## config.mk

```make
export PLATFORM = asap7
export DESIGN_NAME = hms_timer
export DESIGN_NICKNAME = d
export VERILOG_FILES = /design/src/rtl/hms_timer.sv
export SDC_FILE = /design/constraint.sdc
export NUM_CORES = 1
export LEC_CHECK = 0
export ABC_AREA = 1
export BUFFER_PORTS_ARGS = -buffer_cell BUFx2_ASAP7_75t_R
export CORE_AREA = 1 1 16.9 17.1
export CORNER = BC
export DETAILED_ROUTE_END_ITERATION = 16
export DIE_AREA = 0 0 17.9 18.1
export MAX_ROUTING_LAYER = M5
export PLACE_DENSITY_LB_ADDON = 0.05
export SLEW_MARGIN = 20
export SYNTH_ARGS = -nofsm -noshare
export SYNTH_HDL_FRONTEND = slang
export SYNTH_SLANG_ARGS = --single-unit
export TNS_END_PERCENT = 30
```

## constraint.sdc

```tcl
# times in ps, capacitances in fF
create_clock -name clk -period 640 [get_ports clk]
set_clock_uncertainty 15 [all_clocks]
set_input_delay 64 -clock clk [delete_from_list [all_inputs] [get_ports clk]]
set_output_delay 64 -clock clk [all_outputs]
set_load 5 [all_outputs]
```

## src/rtl/hms_timer.sv

```systemverilog
// Hour/minute/second timer: up-counting stopwatch or down-counting countdown
// with preset reload and a self-clearing alarm. All outputs are registered.
module hms_timer #(
  parameter int unsigned CLK_DIV   = 100_000_000,
  parameter int unsigned MAX_HOUR  = 23,
  parameter int unsigned ALARM_SEC = 10
) (
  input  logic       clk,
  input  logic       reset_p,
  input  logic       mode,
  input  logic       btn_start,
  input  logic       btn_clear,
  input  logic       inc_sec,
  input  logic       inc_min,
  input  logic       inc_hour,
  input  logic       alarm_off,
  output logic [7:0] sec,
  output logic [7:0] min,
  output logic [7:0] hour,
  output logic       running,
  output logic       alarm,
  output logic       tick
);

  localparam int unsigned DIV_W  = $clog2(CLK_DIV);
  // Two extra codes keep the counter at least one bit wide when ALARM_SEC is 0.
  localparam int unsigned ACNT_W = $clog2(ALARM_SEC + 2);

  localparam logic [DIV_W-1:0]  DIV_LAST   = DIV_W'(CLK_DIV - 1);
  localparam logic [7:0]        SEC_LAST   = 8'd59;
  localparam logic [7:0]        HOUR_LAST  = 8'(MAX_HOUR);
  localparam logic [ACNT_W-1:0] ALARM_LAST = ACNT_W'((ALARM_SEC > 0) ? ALARM_SEC - 1 : 0);
  localparam logic              ALARM_AUTO = (ALARM_SEC > 0);

  localparam logic [1:0] S_IDLE  = 2'd0;
  localparam logic [1:0] S_RUN   = 2'd1;
  localparam logic [1:0] S_PAUSE = 2'd2;
  localparam logic [1:0] S_ALARM = 2'd3;

  function automatic logic [7:0] wrap_inc(input logic [7:0] v, input logic [7:0] last);
    return (v == last) ? 8'd0 : v + 8'd1;
  endfunction

  logic [1:0]        state, state_n;
  logic [7:0]        sec_n, min_n, hour_n;
  logic [7:0]        pre_sec, pre_min, pre_hour;
  logic [7:0]        pre_sec_n, pre_min_n, pre_hour_n;
  logic              mode_q, mode_n;
  logic [DIV_W-1:0]  divider, div_n;
  logic [ACNT_W-1:0] acnt, acnt_n;
  logic              tick_n;

  logic              div_wrap;
  logic [DIV_W-1:0]  div_inc;
  logic              time_zero;
  logic              at_one;
  logic              any_inc;
  logic [7:0]        sec_e, min_e, hour_e;

  assign div_wrap  = (divider == DIV_LAST);
  assign div_inc   = div_wrap ? '0 : divider + DIV_W'(1);
  assign time_zero = (sec == 8'd0) && (min == 8'd0) && (hour == 8'd0);
  assign at_one    = (sec == 8'd1) && (min == 8'd0) && (hour == 8'd0);
  assign any_inc   = inc_sec | inc_min | inc_hour;

  // Edit increments wrap each field on its own; no carry between fields.
  assign sec_e  = inc_sec  ? wrap_inc(sec,  SEC_LAST)  : sec;
  assign min_e  = inc_min  ? wrap_inc(min,  SEC_LAST)  : min;
  assign hour_e = inc_hour ? wrap_inc(hour, HOUR_LAST) : hour;

  always_comb begin
    // NOTE: every next-state value gets a default first so no path can infer a latch.
    state_n    = state;
    sec_n      = sec;
    min_n      = min;
    hour_n     = hour;
    pre_sec_n  = pre_sec;
    pre_min_n  = pre_min;
    pre_hour_n = pre_hour;
    mode_n     = mode_q;
    div_n      = divider;
    acnt_n     = acnt;
    tick_n     = 1'b0;

    case (state)
      S_IDLE: begin
        if (btn_clear) begin
          {hour_n, min_n, sec_n}             = '0;
          {pre_hour_n, pre_min_n, pre_sec_n} = '0;
        end else if (btn_start && !(mode && time_zero)) begin
          mode_n  = mode;
          div_n   = '0;
          state_n = S_RUN;
          if (mode) {pre_hour_n, pre_min_n, pre_sec_n} = {hour, min, sec};
        end else begin
          sec_n  = sec_e;
          min_n  = min_e;
          hour_n = hour_e;
        end
      end

      S_RUN: begin
        if (btn_clear) begin
          {hour_n, min_n, sec_n} = '0;
          div_n   = '0;
          state_n = S_IDLE;
        end else if (btn_start) begin
          state_n = S_PAUSE;
        end else begin
          div_n = div_inc;
          if (div_wrap) begin
            tick_n = 1'b1;
            if (!mode_q) begin
              if (sec == SEC_LAST) begin
                sec_n = 8'd0;
                if (min == SEC_LAST) begin
                  min_n  = 8'd0;
                  hour_n = wrap_inc(hour, HOUR_LAST);
                end else begin
                  min_n = min + 8'd1;
                end
              end else begin
                sec_n = sec + 8'd1;
              end
            end else if (at_one) begin
              // Countdown reaches zero: raise the alarm on this same edge.
              {hour_n, min_n, sec_n} = '0;
              div_n   = '0;
              acnt_n  = '0;
              state_n = S_ALARM;
            end else if (sec != 8'd0) begin
              sec_n = sec - 8'd1;
            end else begin
              sec_n = SEC_LAST;
              if (min != 8'd0) begin
                min_n = min - 8'd1;
              end else begin
                min_n  = SEC_LAST;
                hour_n = hour - 8'd1;
              end
            end
          end
        end
      end

      S_PAUSE: begin
        if (btn_clear) begin
          {hour_n, min_n, sec_n} = '0;
          div_n   = '0;
          state_n = S_IDLE;
        end else if (btn_start) begin
          state_n = S_RUN;
        end
      end

      S_ALARM: begin
        if (btn_clear) begin
          {hour_n, min_n, sec_n} = '0;
          state_n = S_IDLE;
        end else if (alarm_off) begin
          {hour_n, min_n, sec_n} = {pre_hour, pre_min, pre_sec};
          state_n = S_IDLE;
        end else if (any_inc) begin
          // Time is already zero here, so the edit applies to 0:00:00.
          sec_n   = sec_e;
          min_n   = min_e;
          hour_n  = hour_e;
          state_n = S_IDLE;
        end else begin
          div_n = div_inc;
          if (div_wrap && ALARM_AUTO) begin
            if (acnt == ALARM_LAST) begin
              {hour_n, min_n, sec_n} = {pre_hour, pre_min, pre_sec};
              state_n = S_IDLE;
            end else begin
              acnt_n = acnt + ACNT_W'(1);
            end
          end
        end
      end

      default: state_n = S_IDLE;
    endcase
  end

  always_ff @(posedge clk) begin
    // NOTE: clocked state uses non-blocking assignments only, so every register samples pre-edge values.
    if (reset_p) begin
      state    <= S_IDLE;
      sec      <= '0;
      min      <= '0;
      hour     <= '0;
      pre_sec  <= '0;
      pre_min  <= '0;
      pre_hour <= '0;
      mode_q   <= 1'b0;
      divider  <= '0;
      acnt     <= '0;
      running  <= 1'b0;
      alarm    <= 1'b0;
      tick     <= 1'b0;
    end else begin
      state    <= state_n;
      sec      <= sec_n;
      min      <= min_n;
      hour     <= hour_n;
      pre_sec  <= pre_sec_n;
      pre_min  <= pre_min_n;
      pre_hour <= pre_hour_n;
      mode_q   <= mode_n;
      divider  <= div_n;
      acnt     <= acnt_n;
      running  <= (state_n == S_RUN);
      alarm    <= (state_n == S_ALARM);
      tick     <= tick_n;
    end
  end

endmodule
```

-- Word level (Yosys, flattened, before mapping)
Cells that the tools add are included.
- $add $sub $neg: 8
- equal/unequal tests: 33
- multiplexer cells: 103
- bitwise gates (word level): 4
- reduce and logical (&&, ||, !) cells: 24
- operators with widths (operator ; count):
    $mux 8 ; 60
    $mux 27 ; 12
    $pmux 27 s4 ; 1
    $pmux 8 s4 ; 3
    $mux 4 ; 10
    $mux 2 ; 14
    $add 27x1->27 const B ; 1
    $eq 27x27->1 const B ; 1
    $ne 2x2->1 const B ; 13
    $add 8x1->8 const B ; 3
    $logic_not 8->1 ; 3
    $sub 8x1->8 const B ; 3
    $ne 5x5->1 const B ; 4
    $eq 8x6->1 const B ; 2
    $reduce_bool 8->1 ; 2
    $reduce_and 11->1 ; 1
    $reduce_and 10->1 ; 1
    $ne 3x3->1 const B ; 3
    $eq 8x1->1 const B ; 1
    $eq 8x5->1 const B ; 1
    $ne 4x4->1 const B ; 2
    $pmux 2 s4 ; 1
    $pmux 4 s2 ; 1
    $reduce_and 8->1 ; 1
    15 further kinds ; 28
- register bits after elaboration: 85
- word-level logic and storage cells: 185

-- Logic depth before layout (Yosys ltp)
Gate-level depths: netlist of the first run.
- depth in word-level cells: 10
- gate-level depth with buffers: 14

-- Least setup slack after synthesis of the first run
OpenSTA, ideal clock, no wires.
- path kind: in2reg
- start point: input port inc_hour
- end point: register min[5]
- setup time: 14.5 ps
- data arrival time: 258.2 ps
- data required time: 610.5 ps
- setup slack: 352.3 ps
- stages on the path: 13
- cells stage by stage: BUFx2 > NOR2x1 > AO21x1 > BUFx2 > INVx2 > NAND2x1 > NAND2x1 > BUFx2 > OA21x2 > AOI21x1 > OAI21x1 > OAI21x1 > AOI21x1
- word-level cells in the longest chain between the ends: 5
- elaborated cells on any way between the ends: 8
- classes of those cells: eq/ne (2); mux (4); bitwise (1); reduce/logical (1)
- RTL lines (what ; RTL line ; RTL):
    from (decl) ; 15 ; input logic inc_hour,
    $or 1x1->1 * ; 64 ; assign any_inc = inc_sec | inc_min | inc_hour;
    $mux 8 ; 163 ; end else if (any_inc) begin
    $mux 8 ; 160 ; end else if (alarm_off) begin
    $mux 8 ; 157 ; if (btn_clear) begin
    $pmux 8 s4 ; 85 ; case (state)
    to (signal assigned) ; 205 ; min <= min_n;
    to (decl) ; 18 ; output logic [7:0] min,
Mark *: on every way between the ends. The rest lies on a longest branch, timed or not.
A chain may end at the register's enable or synchronous reset.

-- Final worst setup path of the first run
- start point: register state[0]
- end point: register divider[15]
- word-level cells in the longest chain between the ends: 3
- elaborated cells on any way between the ends: 13
- classes of those cells: eq/ne (10); mux (1); reduce/logical (2)
- RTL lines (what ; RTL line ; RTL):
    from (decl) ; 44 ; logic [1:0] state, state_n;
    from (signal assigned) ; 203 ; state <= state_n;
    $eq 2x1->1 (tied with other cells) ; 85 ;
    $ne 3x3->1 (no line) or $ne 2x2->1 (tied branches) ; n/a ;
    $reduce_and 7->1 (no line) ; n/a ;
    to (signal assigned) ; 211 ; divider <= div_n;
    to (decl) ; 49 ; logic [DIV_W-1:0] divider, div_n;
Parallel ways exist; a longest one is shown, timed or not.

==> reports/qor.txt, run 1 <==
DRT
--------------------------------------------------------------------------------------
Wire length on M2                                                               977 um
Routed Antenna Nets                                                                  0
First-pass detailed-route iteration total                                            3
M4 WL post-DR                                                                    98 um
Overall via count from detail_route                                               7027
# DRC                                                                                0
Wire length after detailed routing                                             2.19 mm
Detailed-route vias per instance                                                  6.96
Number of DRC markers in iteration 0                                               115
Drt wl/cell                                                                    2.17 um
M3 wire len                                                                    1.07 mm

SYNTHESIS
--------------------------------------------------------------------------------------
Cell accounting for the most synthesized area                             DFFHQNx1_ASAP7_75t_R
Adder-cell share of the synthesized area                                            0%
Largest cells by area after synthesis                                     DFFHQNx1_ASAP7_75t_R, NOR2x1_ASAP7_75t_R, NAND2x1_ASAP7_75t_R
Xor/xnor cell area share of the yosys netlist                                    3.25%
Main combinational cell family by area after synthesis                    simple AND/OR/NAND/NOR gates
Number of distinct library cells after synthesis                                    33
Simple-gate portion of the synthesized area                                      35.3%
Gate count of the mapped netlist                                                   881
Area of the mapped netlist                                                    98.8 um2
Syn avg cell area                                                            0.112 um2
Synthesized-area fraction occupied by ao, oa, aoi and oai cells                  26.9%
Seq/Total Area, Yosys                                                            25.1%
Number of storage elements in the synthesis netlist                                 85
Fraction of synthesized cell area taken by the top area cell type                25.1%
Mapped Nets                                                                        890
Yosys synthesis warning count                                                        1

TIMING
--------------------------------------------------------------------------------------
Peak clock frequency supported by timing                                      2670 MHz
RSZ-0062 raised after global routing                                                no
Least-Margin Pin Slew                                                           227 ps
Slew margin rel.                                                                 29.1%
Number of hold violations in the final report                                        0
Total Negative Setup Slacks                                                       0 ps
Final worst path period share                                                    58.6%
Min Tclk post-route                                                             375 ps
Slew Viols, Final                                                                    0
Hold_ws                                                                        22.4 ps
Setup violation total in the final timing report                                     0

CLOCK TREE
--------------------------------------------------------------------------------------
CTS buffer count                                                                     9
Clock slew at the register clock pins of the worst setup and hold paths          24 ps
Number of resized instances in the post-cts repair step                              0
Setup Fix Bufs, Post-CTS                                                             0
Hold_buf cts                                                                         0
Root buffer selected by CTS                                               BUFx4_ASAP7_75t_R
CTS sink count                                                                      85
TritonCTS clock tree                                                              done
Clock network latency to the later pin of the worst-skew pair                    53 ps
Max Buffers Root-to-Sink                                                             2
H-tree depth reported by CTS                                                         3

RUN STATUS
--------------------------------------------------------------------------------------
Result of the run                                                         finished, final reports clean

CRITICAL PATH
--------------------------------------------------------------------------------------
Crit-path slowest cell                                                    DFFHQNx1_ASAP7_75t_R
Cells along the critical path                                             NOR2x1 -> AOI21x1 -> NAND3x1 -> AOI21x1 -> AOI21x1 -> BUFx12 -> INVx2 -> AO21x1 -> NOR2x1
Critical setup path kind                                                  flop to flop
Crit path arrival time                                                          411 ps
Setup crit end kind                                                               flop
Maximum single-stage delay on the critical path                                  67 ps
Cell depth of the worst flop-to-flop path                                            9
Bufs and invs on worst path                                                          2
Critical Path Stages                                                                 9
Highest fanout seen on the critical path                                            17
Cell family contributing the most delay on the critical path              compound AO/OA/AOI/OAI gates
Crit-path most repeated cell                                              AOI21x1_ASAP7_75t_R
Required time of the critical path                                              676 ps
Kind of start point of the critical path                                          flop

FLOORPLANNING
--------------------------------------------------------------------------------------
Die width                                                                      17.9 um
Count of pins on the block boundary                                                 36
Placement Rows                                                                      59
Initial Util                                                                     39.2%
Die area                                                                       324 um2
Die height                                                                     18.1 um
Core Footprint                                                                 252 um2

GLOBAL ROUTE
--------------------------------------------------------------------------------------
M2 routing resource usage after global routing                                   20.2%
M3 GRT Util                                                                      16.9%
Maximum number of pins on one net before global-route repair                        35
Global-route wire length before repair                                         3.47 mm
Global Route M4 Usage                                                            1.79%
GRT Residual Overflow                                                                0
Busiest layer in global routing                                                     M2
Number of global-route vias before repair                                         6604
Total track usage                                                                10.9%

FINAL LAYOUT
--------------------------------------------------------------------------------------
Fraction of layout instances using a drive strength above 1                      21.7%
Layout-stage area growth over the synthesis result                               6.27%
Sequential cell area                                                          24.8 um2
Nets@finish                                                                        895
Total of fill cells in the finished design                                        1342
Area taken by multi-input logic gates                                         64.7 um2
ANT cells                                                                            0

PLACE
--------------------------------------------------------------------------------------
Port-buffer cells                                                                   35
Final weighted congestion of routability-driven global placement                 0.623
Post-DP HPWL                                                                   1.58 mm

HOLD PATH
--------------------------------------------------------------------------------------
Hold Path Depth                                                                      1
Worst hold path class                                                     flop to flop

POWER AND IR DROP
--------------------------------------------------------------------------------------
Power dissipated by switching net loads                                         212 uW
Sequential share of power                                                        38.0%
Power share of the combinational group                                           30.2%
Clock network fraction of design power                                           31.8%
Total power density per cell area                                          5650 nW/um2
Net switching share of the total power                                           35.7%
Peak supply drop                                                               1450 uV
Internal Pwr Total                                                              381 uW
Pleak                                                                        0.0653 uW

RUN
--------------------------------------------------------------------------------------
Number of violations of the max-capacitance limit                                    0

-- metrics by stage --
| stage | power [uW] | area (um2) | setup WS [ps] | instances | utilization [%] |
|---|---|---|---|---|---|
| finish | 593 | 105 | 265 | 1009 | 41.7 |
| global route | 610 | 105 | 247 | 1009 | 41.7 |
| CTS | 594 | 105 | 268 | 1007 | 41.5 |
| detailed placement | 411 | 101 | 255 | 991 | 40.3 |
| global placement | 410 | 101 | 229 | 990 | 40.2 |
| floorplan | 391 | 98.8 | 352 | 881 | - |
-- cells in the final DEF (no fill, tap or decap), types with 6 or more instances in the layout --
cell	instances
NOR3x1_ASAP7_75t_R	9
AND4x1_ASAP7_75t_R	6
NOR2x1_ASAP7_75t_R	138
XOR2x2_ASAP7_75t_R	17
BUFx4_ASAP7_75t_R	9
NOR2x2_ASAP7_75t_R	7
NAND3x1_ASAP7_75t_R	10
OAI21x1_ASAP7_75t_R	54
OA211x2_ASAP7_75t_R	6
INVx1_ASAP7_75t_R	126
OA21x2_ASAP7_75t_R	51
AO21x1_ASAP7_75t_R	39
AOI22x1_ASAP7_75t_R	27
NAND2x1_ASAP7_75t_R	104
OR4x1_ASAP7_75t_R	8
AND2x2_ASAP7_75t_R	34
AND3x1_ASAP7_75t_R	34
DFFHQNx1_ASAP7_75t_R	85
NAND2x2_ASAP7_75t_R	9
AOI21x1_ASAP7_75t_R	46
BUFx2_ASAP7_75t_R	35
-- Yosys cell counts, drive strengths merged --
| cell | number |
|---|---|
| AND2 | 34 |
| AND3 | 34 |
| AND4 | 6 |
| AO21 | 39 |
| AO221 | 2 |
| AO32 | 1 |
| AOI21 | 46 |
| AOI211 | 4 |
| AOI22 | 27 |
| BUF | 44 |
| DFFHQN | 85 |
| INV | 130 |
| NAND2 | 113 |
| NAND3 | 11 |
| NOR2 | 145 |
| NOR3 | 9 |
| OA21 | 51 |
| OA211 | 6 |
| OA22 | 2 |
| OAI21 | 54 |
| OAI22 | 2 |
| OR2 | 5 |
| OR3 | 3 |
| OR4 | 8 |
| XNOR2 | 3 |
| XOR2 | 17 |
-- worst paths after layout --
kind | slack, ps | end | from
max | 265 | divider[15] | state[0]
min | 22 | divider[23] | divider[23]
max reg2reg | 265 | divider[15] | state[0]
min reg2reg | 22 | divider[23] | divider[23]
-- per-layer routing --
layer  vias to the layer above  share of wire, %
M1                        2847                 -
M2                        3908                45
M3                         236                49
M4                          36               4.5
M5                           0               1.9
M6                           0                 0
M7                           -                 0
-- cells by family after synthesis --
group	after synthesis
compound gates	234
simple gates	368
buf+inv	174
flops	85
xor+xnor	20
-- sequential cells by signal, summed over array words and instances, names as in the netlist --
| register | count |
|---|---|
| running | 1 |
| acnt | 4 |
| mode_q | 1 |
| state | 2 |
| tick | 1 |
| divider | 27 |
| alarm | 1 |
| hour | 8 |
| pre_min | 8 |
| min | 8 |
| sec | 8 |
| pre_sec | 8 |
| pre_hour | 8 |
-- power groups by stage --
stage	Sequential [uW]	Clock (uW)	Combinational [uW]
after floorplan	226	0	165
after global placement	234	0	176
after detailed placement	234	0	178
after CTS	226	191	178
after global routing	227	197	187
final	226	188	179
-- cell type report --
type | count | area share, %
sequential | 85 | 23.6
clock buffer | 12 | 2.12
tap | 118 | 3.28
clock inverter | 4 | 0.805
inverter | 130 | 5.47
multi-input combinational | 622 | 61.6
timing repair buffer | 38 | 3.07
Power figures use the tool's default switching activity.
==> run 2, diff against run 1 <==
==> constraint.sdc (replaced) <==
# times in ps, capacitances in fF
create_clock -name clk -period 300 [get_ports clk]
set_clock_uncertainty 15 [all_clocks]
set_input_delay 30 -clock clk [delete_from_list [all_inputs] [get_ports clk]]
set_output_delay 30 -clock clk [all_outputs]
set_load 5 [all_outputs]
==> reports/qor.txt, run 2 (synthesis gave the netlist of run 1 again) <==
FLOORPLANNING
--------------------------------------------------------------------------------------
Die area                                                                       324 um2
Count of pins on the block boundary                                                 36
Core Footprint                                                                 252 um2
Die height                                                                     18.1 um
Initial Util                                                                     39.2%
Die width                                                                      17.9 um
Placement Rows                                                                      59

TIMING
--------------------------------------------------------------------------------------
Total Negative Setup Slacks                                                       0 ps
Setup violation total in the final timing report                                     0
Slew margin rel.                                                                 67.4%
Slew Viols, Final                                                                    0
Hold_ws                                                                      -0.317 ps
Min Tclk post-route                                                             286 ps
Peak clock frequency supported by timing                                      3500 MHz
Least-Margin Pin Slew                                                           104 ps
Number of hold violations in the final report                                        1
RSZ-0062 raised after global routing                                                no
Final worst path period share                                                    95.3%

PLACE
--------------------------------------------------------------------------------------
Final weighted congestion of routability-driven global placement                 0.617
Post-DP HPWL                                                                   1.71 mm
Cell area reported after detailed placement                                    105 um2
Port-buffer cells                                                                   35

POWER AND IR DROP
--------------------------------------------------------------------------------------
Pleak                                                                        0.0684 uW
Internal Pwr Total                                                              747 uW
Peak supply drop                                                               3180 uV
Total power density per cell area                                         11100 nW/um2
Clock network fraction of design power                                           26.5%
Net switching share of the total power                                           37.5%
Power dissipated by switching net loads                                         448 uW
Sequential share of power                                                        38.9%
Power share of the combinational group                                           34.6%

DRT
--------------------------------------------------------------------------------------
Drt wl/cell                                                                    2.14 um
Overall via count from detail_route                                               7211
Number of DRC markers in iteration 0                                                94
Routed Antenna Nets                                                                  0
# DRC                                                                                0
Wire length after detailed routing                                             2.25 mm
Detailed-route vias per instance                                                  6.87
First-pass detailed-route iteration total                                            3

CLOCK TREE
--------------------------------------------------------------------------------------
Setup Fix Bufs, Post-CTS                                                             0
Clock network latency to the later pin of the worst-skew pair                    53 ps
CTS sink count                                                                      85
Clock slew at the register clock pins of the worst setup and hold paths          28 ps
CTS buffer count                                                                     9
Root buffer selected by CTS                                               BUFx4_ASAP7_75t_R
Max Buffers Root-to-Sink                                                             2
TritonCTS clock tree                                                              done
H-tree depth reported by CTS                                                         3

CRITICAL PATH
--------------------------------------------------------------------------------------
Capture point of the worst path                                                 sec[0]
Setup slack of the worst register-to-register path                               14 ps
Worst R2R End                                                                   sec[0]
Cell depth of the worst flop-to-flop path                                           10
Crit path arrival time                                                          313 ps
Maximum single-stage delay on the critical path                                  50 ps
Crit-path slowest cell                                                    DFFHQNx1_ASAP7_75t_R
Cells along the critical path                                             NOR2x1 -> NAND2x1 -> NOR2x1 -> INVx1 -> NOR3x1 -> AOI21x1 -> NOR3x1 -> BUFx3 -> INVx2 -> OA21x2
Critical setup path kind                                                  flop to flop
Beginning of the critical path                                              divider[0]
Highest fanout seen on the critical path                                            10
Setup crit end kind                                                               flop
Required time of the critical path                                              327 ps
Kind of start point of the critical path                                          flop
Worst reg2reg path startpoint                                               divider[0]

FINAL LAYOUT
--------------------------------------------------------------------------------------
Layout-stage area growth over the synthesis result                               8.71%
Final Cell Area                                                                107 um2
Sequential cell area                                                          24.8 um2
Most common cell after layout, fill and taps aside                        NOR2x1_ASAP7_75t_R
Register name with the most flops                                              divider
Area taken by multi-input logic gates                                         64.7 um2
Fraction of layout instances using a drive strength above 1                      25.1%
Total of fill cells in the finished design                                        1358
ANT cells                                                                            0
Leading cell types in the layout, fill and taps excluded                  NOR2x1_ASAP7_75t_R, INVx1_ASAP7_75t_R, NAND2x1_ASAP7_75t_R
Number of flip-flops in the largest register                                        27
Nets@finish                                                                        936

GLOBAL ROUTE
--------------------------------------------------------------------------------------
GRT Residual Overflow                                                                0
Global-route wire length before repair                                         3.53 mm
Total track usage                                                                11.2%
Number of global-route vias before repair                                         6638
Maximum number of pins on one net before global-route repair                        33

RUN
--------------------------------------------------------------------------------------
Number of violations of the max-capacitance limit                                    0

RUN STATUS
--------------------------------------------------------------------------------------
Result of the run                                                         complete, but fails checks
Failing checks                                                            negative hold slack

HOLD PATH
--------------------------------------------------------------------------------------
Startpoint of the worst hold path                                              reset_p
Worst hold path class                                                     input pin to flop

[run 2: cell types whose count changed in the layout (fill, tap and decap cells not counted), sizes merged]
cell	before	now
BUF	50	91
CKINVDC	2	1
INV	132	133
[run 2: power groups by stage]
stage | clock network (uW) | registers (uW) | logic, uW
floorplan | 0 | 482 | 352
detailed placement | 0 | 483 | 415
CTS | 323 | 465 | 416
global placement | 0 | 482 | 414
finish | 317 | 465 | 414
global route | 335 | 467 | 433
[run 2: worst min-delay path by stage]
stage / end / cells past startpoint / slack [ps]
after floorplan: divider[23] / 1 / 21
after global placement: divider[23] / 1 / 22
after detailed placement: divider[23] / 1 / 22
after CTS: divider[0] / 4 / 0.5
after global routing: divider[0] / 4 / 2
final: divider[0] / 4 / -0.3
[run 2: layer usage]
metal	vias to the layer above	global-route usage, %	routed length, um
M7	-	-	0
M6	0	-	0
M5	0	1.68	38
M4	36	1.77	98
M3	212	18.0	1140
M2	4034	20.1	974
M1	2929	-	-
[run 2: worst max-delay path, delay by kind of cell (launching register included)]
| kind | cells | cell delay, ps |
|---|---|---|
| flops | 1 | 50 |
| simple gates | 5 | 108 |
| buf+inv | 3 | 61 |
| compound gates | 2 | 36 |
[run 2: per-stage QoR]
stage	utilization [%]	total power, uW	std cells	setup WS, ps	hold slack, ps
after global routing	42.6	1230	1050	0.0697	1.68
after detailed placement	41.7	897	1032	13.0	22.3
after CTS	42.6	1200	1049	14.8	0.532
after floorplan	-	834	881	23.5	20.5
after global placement	41.7	897	1032	19.5	21.6
final	42.6	1200	1050	14.1	-0.317
[run 2: repair_timing]
item | in CTS | in global routing
endpoints found under the setup margin | 0 | 1
hold endpoints to repair | 1 | 1
hold buffers | 1 | 1
resized for setup | 0 | 1
[run 2: layout make-up]
type / instances / area share (%)
clock buffer: 12 / 1.44
clock inverter: 4 / 0.597
inverter: 130 / 5.35
multi-input combinational: 622 / 60.3
sequential: 85 / 23.1
tap: 118 / 3.20
timing repair buffer: 79 / 6.07
==> run 3, diff against run 2 <==
--- a/config.mk
+++ b/config.mk
@@ -7,10 +7,10 @@
 export LEC_CHECK = 0
 export ABC_AREA = 1
 export BUFFER_PORTS_ARGS = -buffer_cell BUFx2_ASAP7_75t_R
-export CORE_AREA = 1 1 16.9 17.1
+export CORE_AREA = 1 1 14.4 14.6
 export CORNER = BC
 export DETAILED_ROUTE_END_ITERATION = 16
-export DIE_AREA = 0 0 17.9 18.1
+export DIE_AREA = 0 0 15.4 15.6
 export MAX_ROUTING_LAYER = M5
 export PLACE_DENSITY_LB_ADDON = 0.05
 export SLEW_MARGIN = 20
==> reports/qor.txt, run 3 (synthesis gave the netlist of run 1 again) <==
RUN STATUS
--------------------------------------------------------------------------------------
Result of the run                                                         finished, final reports clean

TIMING
--------------------------------------------------------------------------------------
Peak clock frequency supported by timing                                      3490 MHz
Hold_ws                                                                        4.09 ps
Setup violation total in the final timing report                                     0
Number of hold violations in the final report                                        0
Slew Viols, Final                                                                    0
RSZ-0062 raised after global routing                                                no
Total Negative Setup Slacks                                                       0 ps
Final worst path period share                                                    95.4%
Min Tclk post-route                                                             286 ps
Least-Margin Pin Slew                                                           105 ps
Slew margin rel.                                                                 67.2%

DRT
--------------------------------------------------------------------------------------
Number of DRC markers in iteration 0                                               103
Detailed-route vias per instance                                                  7.03
Wire length on M2                                                               838 um
M3 wire len                                                                    1.09 mm
M4 WL post-DR                                                                   123 um
Drt wl/cell                                                                    2.02 um
# DRC                                                                                0
Wire length after detailed routing                                             2.09 mm
Overall via count from detail_route                                               7238
Routed Antenna Nets                                                                  0
First-pass detailed-route iteration total                                            4

FLOORPLANNING
--------------------------------------------------------------------------------------
Die area                                                                       240 um2
Placement Rows                                                                      50
Die width                                                                      15.4 um
Die height                                                                     15.6 um
Core Footprint                                                                 180 um2
Initial Util                                                                     54.9%
Count of pins on the block boundary                                                 36

CRITICAL PATH
--------------------------------------------------------------------------------------
Crit-path slowest cell                                                    DFFHQNx1_ASAP7_75t_R
Crit path arrival time                                                          309 ps
Critical setup path kind                                                  flop to flop
Setup crit end kind                                                               flop
Cells along the critical path                                             NAND2x1 -> NOR2x2 -> NAND2x2 -> NOR2x2 -> NAND2x2 -> NAND2x2 -> AOI21x1 -> BUFx3 -> NAND2x1 -> OA21x2 -> AOI211x1
Setup slack of the worst register-to-register path                               14 ps
Highest fanout seen on the critical path                                            13
Worst R2R End                                                              divider[10]
Required time of the critical path                                              322 ps
Worst reg2reg path startpoint                                                   min[1]
Cell depth of the worst flop-to-flop path                                           11
Maximum single-stage delay on the critical path                                  49 ps
Kind of start point of the critical path                                          flop
Crit-path most repeated cell                                              NAND2x2_ASAP7_75t_R

CLOCK TREE
--------------------------------------------------------------------------------------
Max Buffers Root-to-Sink                                                             2
Clock slew at the register clock pins of the worst setup and hold paths          21 ps
H-tree depth reported by CTS                                                         3
CTS sink count                                                                      85
Root buffer selected by CTS                                               BUFx4_ASAP7_75t_R
Clock network latency to the later pin of the worst-skew pair                    49 ps
Setup Fix Bufs, Post-CTS                                                             0
CTS buffer count                                                                     9
TritonCTS clock tree                                                              done

GLOBAL ROUTE
--------------------------------------------------------------------------------------
M3 GRT Util                                                                      23.2%
Number of global-route vias before repair                                         6789
Total track usage                                                                13.8%
Global Route M4 Usage                                                            1.74%
Maximum number of pins on one net before global-route repair                        20
GRT Residual Overflow                                                                0
Busiest layer in global routing                                                     M2
Global-route wire length before repair                                         3.31 mm
M2 routing resource usage after global routing                                   24.1%

FINAL LAYOUT
--------------------------------------------------------------------------------------
Number of flip-flops in the largest register                                        27
ANT cells                                                                            0
Nets@finish                                                                        934
Layout-stage area growth over the synthesis result                               7.86%
Final Cell Area                                                                107 um2
Leading cell types in the layout, fill and taps excluded                  NOR2x1_ASAP7_75t_R, INVx1_ASAP7_75t_R, NAND2x1_ASAP7_75t_R
Fraction of layout instances using a drive strength above 1                      24.9%
Most common cell after layout, fill and taps aside                        NOR2x1_ASAP7_75t_R
Cell Count, Final, Fillers Out                                                    1030
Register name with the most flops                                              divider

HOLD PATH
--------------------------------------------------------------------------------------
End of the worst hold path                                                     acnt[1]
Hold Path Depth                                                                      2
Startpoint of the worst hold path                                              reset_p
Worst hold path class                                                     input pin to flop

PLACE
--------------------------------------------------------------------------------------
Port-buffer cells                                                                   35
Final weighted congestion of routability-driven global placement                 0.619
Cell total after placement                                                        1013
Cell area reported after detailed placement                                    105 um2
Post-DP HPWL                                                                   1.61 mm

POWER AND IR DROP
--------------------------------------------------------------------------------------
Peak supply drop                                                               4560 uV
Total power density per cell area                                         11100 nW/um2
Pleak                                                                        0.0682 uW

RUN
--------------------------------------------------------------------------------------
Number of violations of the max-capacitance limit                                    0

==> run 3: cell types whose count changed in the layout (fill, tap and decap cells not counted) <==
| cell | before | now |
|---|---|---|
| INVx6_ASAP7_75t_R | 1 | 0 |
| INVx5_ASAP7_75t_R | 2 | 4 |
| CKINVDCx5p33_ASAP7_75t_R | 1 | 0 |
| BUFx4f_ASAP7_75t_R | 2 | 1 |
| BUFx2_ASAP7_75t_R | 38 | 36 |
| BUFx3_ASAP7_75t_R | 39 | 37 |
| INVx3_ASAP7_75t_R | 0 | 1 |
| BUFx6f_ASAP7_75t_R | 2 | 4 |
==> run 3: how the worst max path moves through the flow <==
stage                from           to  slack (ps)
2_1_floorplan      min[0]  divider[26]          24
3_3_place_gp       min[7]   divider[7]          21
3_5_place_dp   divider[0]      hour[6]          16
4_1_cts            min[7]  divider[10]          16
5_1_grt            min[7]  divider[10]           2
6_report           min[1]  divider[10]          14
==> run 3: power breakdown <==
part | switching, uW | internal (uW)
registers | 20.2 | 449
clock network | 171 | 137
logic | 250 | 156
==> run 3: cell type report <==
class,count,area [um2]
clock inverters,5,0.481
inverters,130,5.74
fillers,1060,73.5
clock buffers,11,1.47
well taps,100,2.92
multi-input cells,622,64.7
repair buffers,77,6.44
flip-flops and latches,85,24.8
==> run 3: through the flow <==
step | power, uW | setup slack, ps | utilization (%)
6_report | 1180 | 13.7 | 59.2
4_1_cts | 1190 | 16.5 | 59.2
3_5_place_dp | 892 | 15.8 | 58.1
3_3_place_gp | 889 | 21.0 | 58.1
2_1_floorplan | 834 | 23.5 | -
5_1_grt | 1210 | 2.31 | 59.2
==> run 3: repair_timing <==
action / in CTS / in global routing
hold buffers: 1 / 0
gates resized for setup: 0 / 0
hold endpoints to repair: 1 / 0
==> run 3: worst max-delay path, delay by kind of cell (launching register included) <==
kind,cells,cell delay (ps)
AOI/OAI and AO/OA,3,54
buffers and inverters,1,30
and+or+nand+nor,7,120
DFF,1,49
==> run 3: per-layer routing <==
metal / part of all wire [%] / vias to the layer above
M5: 1.4 / 0
M7: 0 / -
M1: - / 2925
M3: 52 / 306
M4: 5.9 / 36
M2: 40 / 3971
M6: 0 / 0
